**config.mk**
```make
export PLATFORM = asap7
export DESIGN_NAME = mic_sample_scheduler
export DESIGN_NICKNAME = d
export VERILOG_FILES = /design/src/rtl/mic_sched_pkg.sv /design/src/rtl/mic_sample_fifo.sv /design/src/rtl/mic_sample_scheduler.sv
export SDC_FILE = /design/constraint.sdc
export NUM_CORES = 1
export LEC_CHECK = 0
export ABC_AREA = 1
export BUFFER_PORTS_ARGS = -buffer_cell BUFx2_ASAP7_75t_R
export CAP_MARGIN = 20
export CELL_PAD_IN_SITES_DETAIL_PLACEMENT = 0
export CELL_PAD_IN_SITES_GLOBAL_PLACEMENT = 1
export CORE_MARGIN = 3
export CORE_UTILIZATION = 44
export CORNER = TC
export DETAILED_ROUTE_END_ITERATION = 8
export PLACE_DENSITY = 0.82
export SYNTH_ARGS = -nofsm -noshare
export SYNTH_HDL_FRONTEND = slang
export SYNTH_SLANG_ARGS = --single-unit
```
**constraint.sdc**
```tcl
# times in ps, capacitances in fF
create_clock -name PCLK -period 786 [get_ports PCLK]
set_clock_uncertainty 5 [all_clocks]
set_input_delay 39.3 -clock PCLK [delete_from_list [all_inputs] [get_ports PCLK]]
set_output_delay 39.3 -clock PCLK [all_outputs]
set_load 10 [all_outputs]
```
**src/rtl/mic_sched_pkg.sv**
```systemverilog
// mic_sched_pkg: shared types and constants for the microphone sample scheduler
//   state_t      - sequencer states
//   OFF_*        - APB register offsets (PADDR[4:0])
//   DIV_RST      - reset tick period, BAD_ADDR - read value of unmapped offsets
//   ST_*         - STATUS bit positions
package mic_sched_pkg;
  typedef enum logic [1:0] {ST_IDLE, ST_ARM, ST_REQ, ST_WAIT} state_t;
  localparam logic [4:0] OFF_CTRL = 5'h00;
  localparam logic [4:0] OFF_DIV = 5'h04;
  localparam logic [4:0] OFF_WMARK = 5'h08;
  localparam logic [4:0] OFF_STATUS = 5'h0C;
  localparam logic [4:0] OFF_DATA = 5'h10;
  localparam logic [15:0] DIV_RST = 16'd1000;
  localparam logic [31:0] BAD_ADDR = 32'hDEADDEAD;
  localparam int ST_EMPTY = 8;
  localparam int ST_FULL = 9;
  localparam int ST_OVF = 10;
  localparam int ST_LATE = 11;
  localparam int ST_BUSY = 12;
endpackage

```
**src/rtl/mic_sample_fifo.sv**
```systemverilog
// mic_sample_fifo: circular buffer of 16-bit samples
//   PCLK/PRESETn  clock, async active-low reset
//   i_push/i_din  write a sample (dropped when full unless popping the same cycle)
//   i_pop         remove head (ignored when empty)
//   i_clr         flush pointers and count, wins over push/pop
//   o_dout        current head, o_count/o_full/o_empty fill state
module mic_sample_fifo #(
  parameter int DEPTH = 16,
  parameter int AW = $clog2(DEPTH)
) (
  input  logic          PCLK,
  input  logic          PRESETn,
  input  logic          i_push,
  input  logic          i_pop,
  input  logic          i_clr,
  input  logic [15:0]   i_din,
  output logic [15:0]   o_dout,
  output logic [AW:0]   o_count,
  output logic          o_full,
  output logic          o_empty
);
  logic [15:0] r_mem [DEPTH];
  logic [AW-1:0] r_wptr, r_rptr;
  logic [AW:0] r_count;
  logic w_push, w_pop;
  assign o_count = r_count;
  assign o_full = r_count == (AW+1)'(DEPTH);
  assign o_empty = r_count == '0;
  assign o_dout = r_mem[r_rptr];
  assign w_pop = i_pop & ~o_empty;
  // a coincident pop frees the slot, so a push into a full buffer still lands
  assign w_push = i_push & (~o_full | w_pop);
  always_ff @(posedge PCLK or negedge PRESETn)
    if (!PRESETn) begin
      r_wptr <= '0;
      r_rptr <= '0;
      r_count <= '0;
    end else if (i_clr) begin
      r_wptr <= '0;
      r_rptr <= '0;
      r_count <= '0;
    end else begin
      if (w_push) r_wptr <= r_wptr + 1'b1;
      if (w_pop) r_rptr <= r_rptr + 1'b1;
      r_count <= r_count + (AW+1)'(w_push) - (AW+1)'(w_pop);
    end
  always_ff @(posedge PCLK)
    if (w_push && !i_clr) r_mem[r_wptr] <= i_din;
endmodule

```
**src/rtl/mic_sample_scheduler.sv**
```systemverilog
// mic_sample_scheduler: periodic SPI microphone sampler with APB-drained buffer
//   PCLK/PRESETn            clock, async active-low reset
//   PSEL..PWDATA/PRDATA     APB slave, zero wait states, PADDR[4:0] decoded
//   PREADY/PSLVERR          always ready; error on DATA read while empty
//   spi_start               one-cycle transfer request to the SPI master
//   spi_done/spi_data       returned sample, valid for one cycle
//   irq                     registered level: watermark reached or overflow
module mic_sample_scheduler
  import mic_sched_pkg::*;
#(
  parameter int DEPTH = 16,
  parameter int AW = $clog2(DEPTH)
) (
  input  logic        PCLK,
  input  logic        PRESETn,
  input  logic        PSEL,
  input  logic        PENABLE,
  input  logic        PWRITE,
  input  logic [11:0] PADDR,
  input  logic [31:0] PWDATA,
  output logic [31:0] PRDATA,
  output logic        PREADY,
  output logic        PSLVERR,
  output logic        spi_start,
  input  logic        spi_done,
  input  logic [15:0] spi_data,
  output logic        irq
);
  state_t r_state, w_next;
  logic r_en, r_ovf, r_late, r_irq;
  logic [15:0] r_div, r_cnt;
  logic [AW:0] r_wmark;
  logic w_wr, w_rd, w_clr, w_tick, w_push, w_pop, w_pop_ok, w_full, w_empty, w_busy, w_st_wr;
  logic [4:0] w_off;
  logic [15:0] w_div_eff, w_dout;
  logic [AW:0] w_count;
  logic [31:0] w_status;
  logic w_unused;
  assign w_unused = ^{PADDR[11:5], PWDATA[31:16]};
  assign w_off = PADDR[4:0];
  assign w_wr = PSEL & PENABLE & PWRITE;
  assign w_rd = PSEL & PENABLE & ~PWRITE;
  assign w_clr = w_wr && w_off == OFF_CTRL && PWDATA[1];
  assign w_st_wr = w_wr && w_off == OFF_STATUS;
  assign w_pop = w_rd && w_off == OFF_DATA;
  assign w_pop_ok = w_pop & ~w_empty;
  assign w_push = r_state == ST_WAIT && spi_done;
  assign w_div_eff = r_div < 16'd4 ? 16'd4 : r_div;
  assign w_tick = r_en && r_cnt == w_div_eff - 16'd1;
  assign w_busy = r_state == ST_REQ || r_state == ST_WAIT;
  assign spi_start = r_state == ST_REQ;
  assign PREADY = 1'b1;
  assign PSLVERR = w_pop & w_empty;
  assign irq = r_irq;
  mic_sample_fifo #(.DEPTH(DEPTH), .AW(AW)) u_fifo (
    .PCLK(PCLK), .PRESETn(PRESETn), .i_push(w_push), .i_pop(w_pop), .i_clr(w_clr),
    .i_din(spi_data), .o_dout(w_dout), .o_count(w_count), .o_full(w_full), .o_empty(w_empty)
  );
  always_comb begin
    w_status = 32'(w_count);
    w_status[ST_EMPTY] = w_empty;
    w_status[ST_FULL] = w_full;
    w_status[ST_OVF] = r_ovf;
    w_status[ST_LATE] = r_late;
    w_status[ST_BUSY] = w_busy;
  end
  assign PRDATA = w_off == OFF_CTRL ? {31'b0, r_en} :
                  w_off == OFF_DIV ? {16'b0, r_div} :
                  w_off == OFF_WMARK ? 32'(r_wmark) :
                  w_off == OFF_STATUS ? w_status :
                  w_off == OFF_DATA ? (w_empty ? 32'b0 : {16'b0, w_dout}) : BAD_ADDR;
  // clearing EN while waiting lets the in-flight transfer finish before idling
  always_comb
    w_next = r_state == ST_IDLE ? (r_en ? ST_ARM : ST_IDLE) :
             r_state == ST_ARM ? (!r_en ? ST_IDLE : w_tick ? ST_REQ : ST_ARM) :
             r_state == ST_REQ ? ST_WAIT :
             spi_done ? (r_en ? ST_ARM : ST_IDLE) : ST_WAIT;
  always_ff @(posedge PCLK or negedge PRESETn)
    if (!PRESETn) begin
      r_state <= ST_IDLE;
      r_en <= 1'b0;
      r_div <= DIV_RST;
      r_wmark <= (AW+1)'(DEPTH / 2);
      r_cnt <= '0;
      r_ovf <= 1'b0;
      r_late <= 1'b0;
      r_irq <= 1'b0;
    end else begin
      r_state <= w_next;
      if (w_wr && w_off == OFF_CTRL) r_en <= PWDATA[0];
      if (w_wr && w_off == OFF_DIV) r_div <= PWDATA[15:0];
      if (w_wr && w_off == OFF_WMARK) r_wmark <= PWDATA[AW:0];
      // a DIV below the count only ticks again after the 16-bit wrap
      r_cnt <= (!r_en || w_tick) ? '0 : r_cnt + 16'd1;
      r_ovf <= w_clr ? 1'b0 : (w_push & w_full & ~w_pop_ok) ? 1'b1 : (w_st_wr & PWDATA[ST_OVF]) ? 1'b0 : r_ovf;
      r_late <= w_clr ? 1'b0 : (w_tick & w_busy) ? 1'b1 : (w_st_wr & PWDATA[ST_LATE]) ? 1'b0 : r_late;
      r_irq <= (r_wmark != '0 && w_count >= r_wmark) | r_ovf;
    end
endmodule

```
==> results of run 1 <==
-- cells in the final DEF, fill, tap and decap left out, types with 3 or more instances in the layout --
cell          netlist  final
AO21x1            406    406
CKINVDCx5p33        0      3
OA211x2            35     35
INVx3               0      6
XOR2x2             15     15
NAND3x1            10     10
AO22x1              6      6
INVx2               2      4
AOI22x1             4      4
AO32x1              4      4
DFFASRHQNx1        56     56
AO221x1            24     24
AOI21x1            45     45
NOR2x1            336    336
AND3x1             32     32
NOR2x2              8      8
OAI21x1            16     16
NAND2x2            11     11
BUFx2             134    129
AND2x2             23     23
NOR3x2              8      8
NOR3x1             10     10
NAND2x1            61     61
BUFx3               0     26
AND5x1              3      3
DFFHQNx1          256    256
OA22x2              5      5
XNOR2x2             6      6
BUFx6f              1      3
BUFx8               0      3
BUFx16f             0     16
INVx1             106    104
OA21x2            100    100
TIEHIx1             1     57
TIELOx1             1      5
OR3x1              31     31
-- worst max-delay path, cell delays in order (launching register included) --
cell	delay, ps
DFFASRHQNx1	60
BUFx6f	46
INVx2	76
NOR2x1	75
INVx1	20
BUFx3	61
OA21x2	39
OA211x2	37
OR3x1	34
AOI21x1	24
OAI21x1	15
AO21x1	28
AOI21x1	17
BUFx2	43
-- power by group --
group          internal [mW]  switching, mW  leakage, nW
sequential             0.512         0.0334         63.6
combinational          0.113          0.126          154
clock                  0.167          0.177         10.6
total                  0.793          0.336          228
-- kinds of logic after synthesis --
logic type	after synthesis	synth area share, %
AO/OA/AOI/OAI	649	27.61
XOR/XNOR	23	1.612
adder cells (fa/ha/maj)	1	0.08848
buffers and inverters	245	6.510
flip-flops	312	41.56
other	2	0.03792
AND/OR/NAND/NOR	540	22.58
-- registers in the layout (all words and copies together), names as in the netlist --
register and cells:
u_fifo.r_mem 256, r_cnt 16, r_div 16, r_wmark 5
u_fifo.o_count 5, u_fifo.r_rptr 4, u_fifo.r_wptr 4, r_state 2
irq 1, r_en 1, r_late 1, r_ovf 1
-- final cells by class --
| cell class | instances | area, um2 |
|---|---|---|
| fillers | 2487 | 264.1 |
| multi-input cells | 1213 | 119.7 |
| tie cells | 62 | 2.712 |
| inverters | 109 | 4.870 |
| well taps | 166 | 4.841 |
| repair buffers | 157 | 12.04 |
| flip-flops and latches | 312 | 95.88 |
| clock buffers | 22 | 5.963 |
| clock inverters | 12 | 1.750 |
-- routing by layer --
| layer | vias to the layer above | routed length [um] |
|---|---|---|
| M6 | 0 | 0 |
| M7 | - | 0 |
| M5 | 0 | 151 |
| M1 | 6077 | - |
| M4 | 116 | 437 |
| M3 | 861 | 2530 |
| M2 | 8784 | 2028 |
-- worst max path at each step --
stage                      end             start  cells past startpoint
detailed placement  PRDATA[10]  u_fifo.r_rptr[0]                     13
finish              PRDATA[10]  u_fifo.r_rptr[0]                     13
global placement    PRDATA[10]  u_fifo.r_rptr[0]                     13
CTS                 PRDATA[10]  u_fifo.r_rptr[0]                     13
global route        PRDATA[10]  u_fifo.r_rptr[0]                     13
floorplan             r_cnt[4]          r_div[6]                     15
-- metrics by stage --
stage / std cells / utilization (%) / hold slack, ps / cell area (um2)
CTS: 2052 / 48.39 / 0.1433 / 247.7
detailed placement: 1963 / 46.10 / 61.76 / 236.0
global placement: 1963 / 46.10 / 61.80 / 236.0
finish: 2053 / 48.40 / -3.667 / 247.8
floorplan: 1832 / - / 7.632 / 233.3
global route: 2053 / 48.40 / 1.567 / 247.8
==> run_results.csv, run 1 <==
group,metric,value,unit
die,start_util,45.07,%
detailed_routing,num_vias,15838,
critical_path,top_fanout_value_on_the_critical_path,75,
die,die_w,28.90,um
critical_path,arrival_time_at_the_worst_endpoint,702,ps
global_routing,grt_use_m2,16.78,%
detailed_routing,avgRoutedWirePerCell,2.508,um
global_routing,grt_max_degree,76,
yosys,synthDistinctLibCells,42,
clocking,cts.reportedPaths.clkPinSlew,20,ps
critical_path,criticalPathCategory,"reg -> out",
clocking,post-cts-setup-buffers,0,
yosys,yosysTopAreaCell,"DFFHQNx1",
critical_path,crit-reg2reg-capture,"r_cnt[4]",
detailed_routing,drc,0,
yosys,synth_largest_type_area_fraction,32.36,%
yosys,postSynthAreaPerCell,0.1302,um2
global_routing,grt.overflow.total,0,
placement,portbufs,72,
clocking,cts-root-to-sink-buffers,3,
yosys,gate_count_after_technology_mapping,1772,
global_routing,grt.m4_usage,1.477,%
clocking,clkSinkCount,312,
run_status,outcome,"finished with violations",
yosys,ys_seq_elements,312,
clocking,tritoncts,"built",
clocking,number_of_h_tree_levels,1,
power,total_design_power,1.129,mW
yosys,synth_commonest_cells,"AO21x1, NOR2x1, DFFHQNx1",
critical_path,r2r_start,"r_div[9]",
placement,place_congestion,0.5982,
detailed_routing,detail_route.wirelength,5148,um
detailed_routing,drtPass1Iterations,5,
yosys,netlist_top_cells_area,"DFFHQNx1, AO21x1, NOR2x1",
critical_path,setup.worst_path.end_class,"output port",
die,design.core.area,511.9,um2
critical_path,reg2regPathDepth,14,
critical_path,r2r_setup_slack,198,ps
global_routing,grt-busiest-layer,"M2",
clocking,cts-hold-fix-buffers,55,
sta,timing.hold.ws,-3.667,ps
layout,antenna_cells,0,
detailed_routing,vias_per_cell,7.715,
sta,slew_worst_pin,208.8,ps
detailed_routing,dr.first_iter.drc_count,385,
layout,post_route_cells_drive_above_1_share,21.83,%
layout,p_r_area_growth_vs_syn,7.401,%
sta,post-route-period-util,94.92,%
clocking,cts_inserted_buffers,19,
sta,fmax,1340,MHz
clocking,clkLatencyLatePin,90,ps
global_routing,grtUsagem3,14.95,%
placement,dpl.hpwl,3361,um
global_routing,grt_pass1_vias,13853,
hold_path,holdCritPathClass,"in -> async",
yosys,synth-warning-count,1,
clocking,ctsResizeCount,0,
global_routing,globalRouteTotalUtil,7.149,%
yosys,yosysMostFrequentCell,"AO21x1",
sta,timing.final.crit_period,746.0,ps
die,top_level_ports,102,
die,std_cell_rows,83,
flow_run,maxCapViolations,0,
global_routing,grt_first_pass_wirelength,7728,um
die,die_h,28.90,um
clocking,cts_root_buffer,"BUFx8",
power,p_leak,228.0,nW
power,irDropWorstVdd,0.002152,V
die,die-area,835.0,um2
yosys,synth_sequential_area_ratio,41.56,%
detailed_routing,detail-route-antenna-nets,0,
sta,timing.final.max_slew_violations,0,
sta,finalSetupTns,0,ps
yosys,postSynth.asyncResetShare,17.95,%
placement,pre_cts_ws,138.1,ps
power,cellPowerDensity,4558,nW/um2
sta,rsz0062_at_grt,"no",
sta,report.final.hold_viol_count,9,
layout,design.final.nets,1941,
run_status,failed_checks,"negative hold slack",
critical_path,timing.critical_path.required,742,ps
sta,finalWorstSetupSlack,39.97,ps
sta,worst_max_slew_margin_expressed_relative_to_the_limit,34.76,%
yosys,syn_area,230.7,um2
sta,report.final.setup_viol,0,
yosys,ys.flop_type,"DFFHQNx1",
critical_path,timing.critical_path.from_type,"flip-flop",
No activity file was read; power rests on OpenSTA's default activity.
==> run 2: changes to the inputs <==
--- a/config.mk
+++ b/config.mk
@@ -14,7 +14,7 @@
 export CORE_UTILIZATION = 44
 export CORNER = TC
 export DETAILED_ROUTE_END_ITERATION = 8
-export PLACE_DENSITY = 0.82
+export PLACE_DENSITY_LB_ADDON = 0.3
 export SYNTH_ARGS = -nofsm -noshare
 export SYNTH_HDL_FRONTEND = slang
 export SYNTH_SLANG_ARGS = --single-unit
==> run 2 against run 1 <==
The run now ends clean. Count of clock-buffer cells in the layout up 3. Hold slack better by 7.7 ps. Power up 3.3%. Sequential share of layout area down 0.11 points. Non-clock buffer count up 6. Fmax up 7.1%. Routed wire length up 4.3%. Via count down 0.81%. Combinational power about the same. Core utilization up 0.13 points. Flip-flop and latch count unchanged. Largest power group unchanged.
==> run_results.csv, run 2 (synthesized netlist as in run 1, its figures left out) <==
group,metric,value,unit
layout,largestRegisters,"u_fifo.r_mem: 256 flops, r_cnt: 16 flops, r_div: 16 flops",
die,start_util,45.07,%
detailed_routing,detail-route-antenna-nets,0,
sta,timing.final.max_slew_violations,0,
critical_path,criticalPathCategory,"reg -> out",
detailed_routing,detail_route.wirelength,5370,um
die,die_h,28.90,um
sta,worst_max_slew_margin_expressed_relative_to_the_limit,25.67,%
detailed_routing,num_vias,15709,
critical_path,top_fanout_value_on_the_critical_path,29,
placement,pre_cts_ws,192.1,ps
clocking,number_of_h_tree_levels,1,
detailed_routing,vias_per_cell,7.629,
sta,finalSetupTns,0,ps
critical_path,crit_path_frequent_cell,"OA21x2",
critical_path,arrival_time_at_the_worst_endpoint,652,ps
critical_path,timing.critical_path.from_type,"flip-flop",
sta,report.final.hold_viol_count,0,
global_routing,grt_pass1_vias,14019,
sta,finalWorstSetupSlack,89.66,ps
clocking,cts-root-to-sink-buffers,3,
critical_path,crit_start,"u_fifo.r_rptr[0]",
global_routing,grt_max_degree,74,
hold_path,holdCritPathClass,"in -> reg",
sta,report.final.setup_viol,0,
critical_path,path_cells,"INVx2 -> NOR2x1 -> INVx1 -> BUFx6f -> OA21x2 -> OA211x2 -> OR3x1 -> AOI21x1 -> OA21x2 -> OA22x2 -> BUFx2",
detailed_routing,dr.first_iter.drc_count,347,
global_routing,grt_first_pass_wirelength,8009,um
clocking,clkLatencyLatePin,91,ps
power,cellPowerDensity,4694,nW/um2
placement,place_congestion,0.5774,
layout,design.final.nets,1947,
sta,post-route-period-util,88.59,%
global_routing,globalRouteTotalUtil,7.505,%
detailed_routing,drc,0,
power,irDropWorstVdd,0.002143,V
critical_path,setup.worst_path.end_class,"output port",
layout,fin_cells,2059,
layout,antenna_cells,0,
layout,largest_register_ff_count,256,
detailed_routing,avgRoutedWirePerCell,2.608,um
layout,post_route_cells_drive_above_1_share,22.08,%
critical_path,r2r_start,"r_div[6]",
global_routing,grt.overflow.total,0,
layout,p_r_area_growth_vs_syn,7.698,%
layout,regMostFlops,"u_fifo.r_mem",
critical_path,max_stage_delay_on_crit_path,83,ps
sta,timing.final.crit_period,696.3,ps
sta,rsz0062_at_grt,"no",
power,total_design_power,1.166,mW
die,design.core.area,511.9,um2
run_status,outcome,"finished clean",
flow_run,maxCapViolations,0,
critical_path,crit_path_top_delay_cell,"INVx1",
sta,fmax,1436,MHz
layout,mostFrequentLayoutCells,"AO21x1, NOR2x1, DFFHQNx1",
die,top_level_ports,102,
power,p_leak,229.8,nW
layout,mostFrequentLayoutCell,"AO21x1",
clocking,cts.reportedPaths.clkPinSlew,17,ps
critical_path,timing.critical_path.required,742,ps
die,die-area,835.0,um2
sta,slew_worst_pin,237.9,ps
hold_path,timing.hold.worst.start,"PWDATA[2]",
die,die_w,28.90,um
clocking,cts_inserted_buffers,19,
placement,portbufs,72,
placement,dpl.hpwl,3456,um
clocking,cts_root_buffer,"BUFx8",
clocking,post-cts-setup-buffers,0,
clocking,clkSinkCount,312,
placement,placed_cells_incl_taps,1962,
clocking,tritoncts,"built",
detailed_routing,drtPass1Iterations,4,
die,std_cell_rows,83,
[run 2: changes by cell type in the layout (fill, tap and decap cells not counted)]
| cell | change |
|---|---|
| CKINVDCx5p33 | -3 |
| BUFx10 | +2 |
| INVx6 | +1 |
| BUFx6f | -2 |
| INVx3 | -1 |
| BUFx4f | -1 |
| BUFx2 | +6 |
| INVx5 | -1 |
| BUFx3 | +2 |
| BUFx24 | +2 |
| INVx13 | +1 |
[run 2: path summary, 6_finish.rpt]
kind | endpoint | depth (start not counted) | slack [ps]
min in group asynchronous | r_ovf | 5 | 16
max in group asynchronous | r_div[9] | 5 | 673
max | PRDATA[0] | 11 | 90
max reg2reg | r_cnt[15] | 14 | 203
min reg2reg | irq | 1 | 59
min | r_wmark[2] | 4 | 4
[run 2: repair_timing]
| item | CTS | global route |
|---|---|---|
| resized for setup | 0 | 0 |
| hold endpoints to repair | 299 | 0 |
| hold buffers | 63 | 0 |
[run 2: worst max-delay path, delay by kind of cell, from the launching register on]
kind | cells | cell delay (ps)
compound gates | 5 | 145
simple gates | 2 | 106
flops | 1 | 70
buf+inv | 4 | 220
[run 2: layer usage]
layer	wire length [um]	up-vias	global-route usage, %
M6	0	0	0
M5	109	0	0.9479
M1	-	6088	-
M3	2594	756	15.54
M4	468	78	1.771
M7	0	-	0
M2	2198	8787	17.95
[run 2: layout make-up]
class / instances / area, um2
timing repair buffer: 163 / 12.35
tie: 62 / 2.712
clock inverter: 9 / 0.9477
fill: 2589 / 263.4
clock buffer: 25 / 7.144
multi-input combinational: 1213 / 119.7
inverter: 109 / 4.870
tap: 166 / 4.841
sequential: 312 / 95.88
[run 2: report_power, final]
group	internal (mW)	switching, mW	total [mW]
clock	0.200	0.178	0.378
sequential	0.512	0.0332	0.545
combinational	0.114	0.128	0.242
total	0.826	0.340	1.17
[run 2: through the flow]
step	cell area, um2	utilization [%]	hold WS [ps]
6_report	248.4	48.53	4.023
5_1_grt	248.4	48.53	1.039
4_1_cts	248.4	48.53	0.1101
3_5_place_dp	235.8	46.06	47.90
3_3_place_gp	235.8	46.06	47.81
2_1_floorplan	233.3	-	7.632
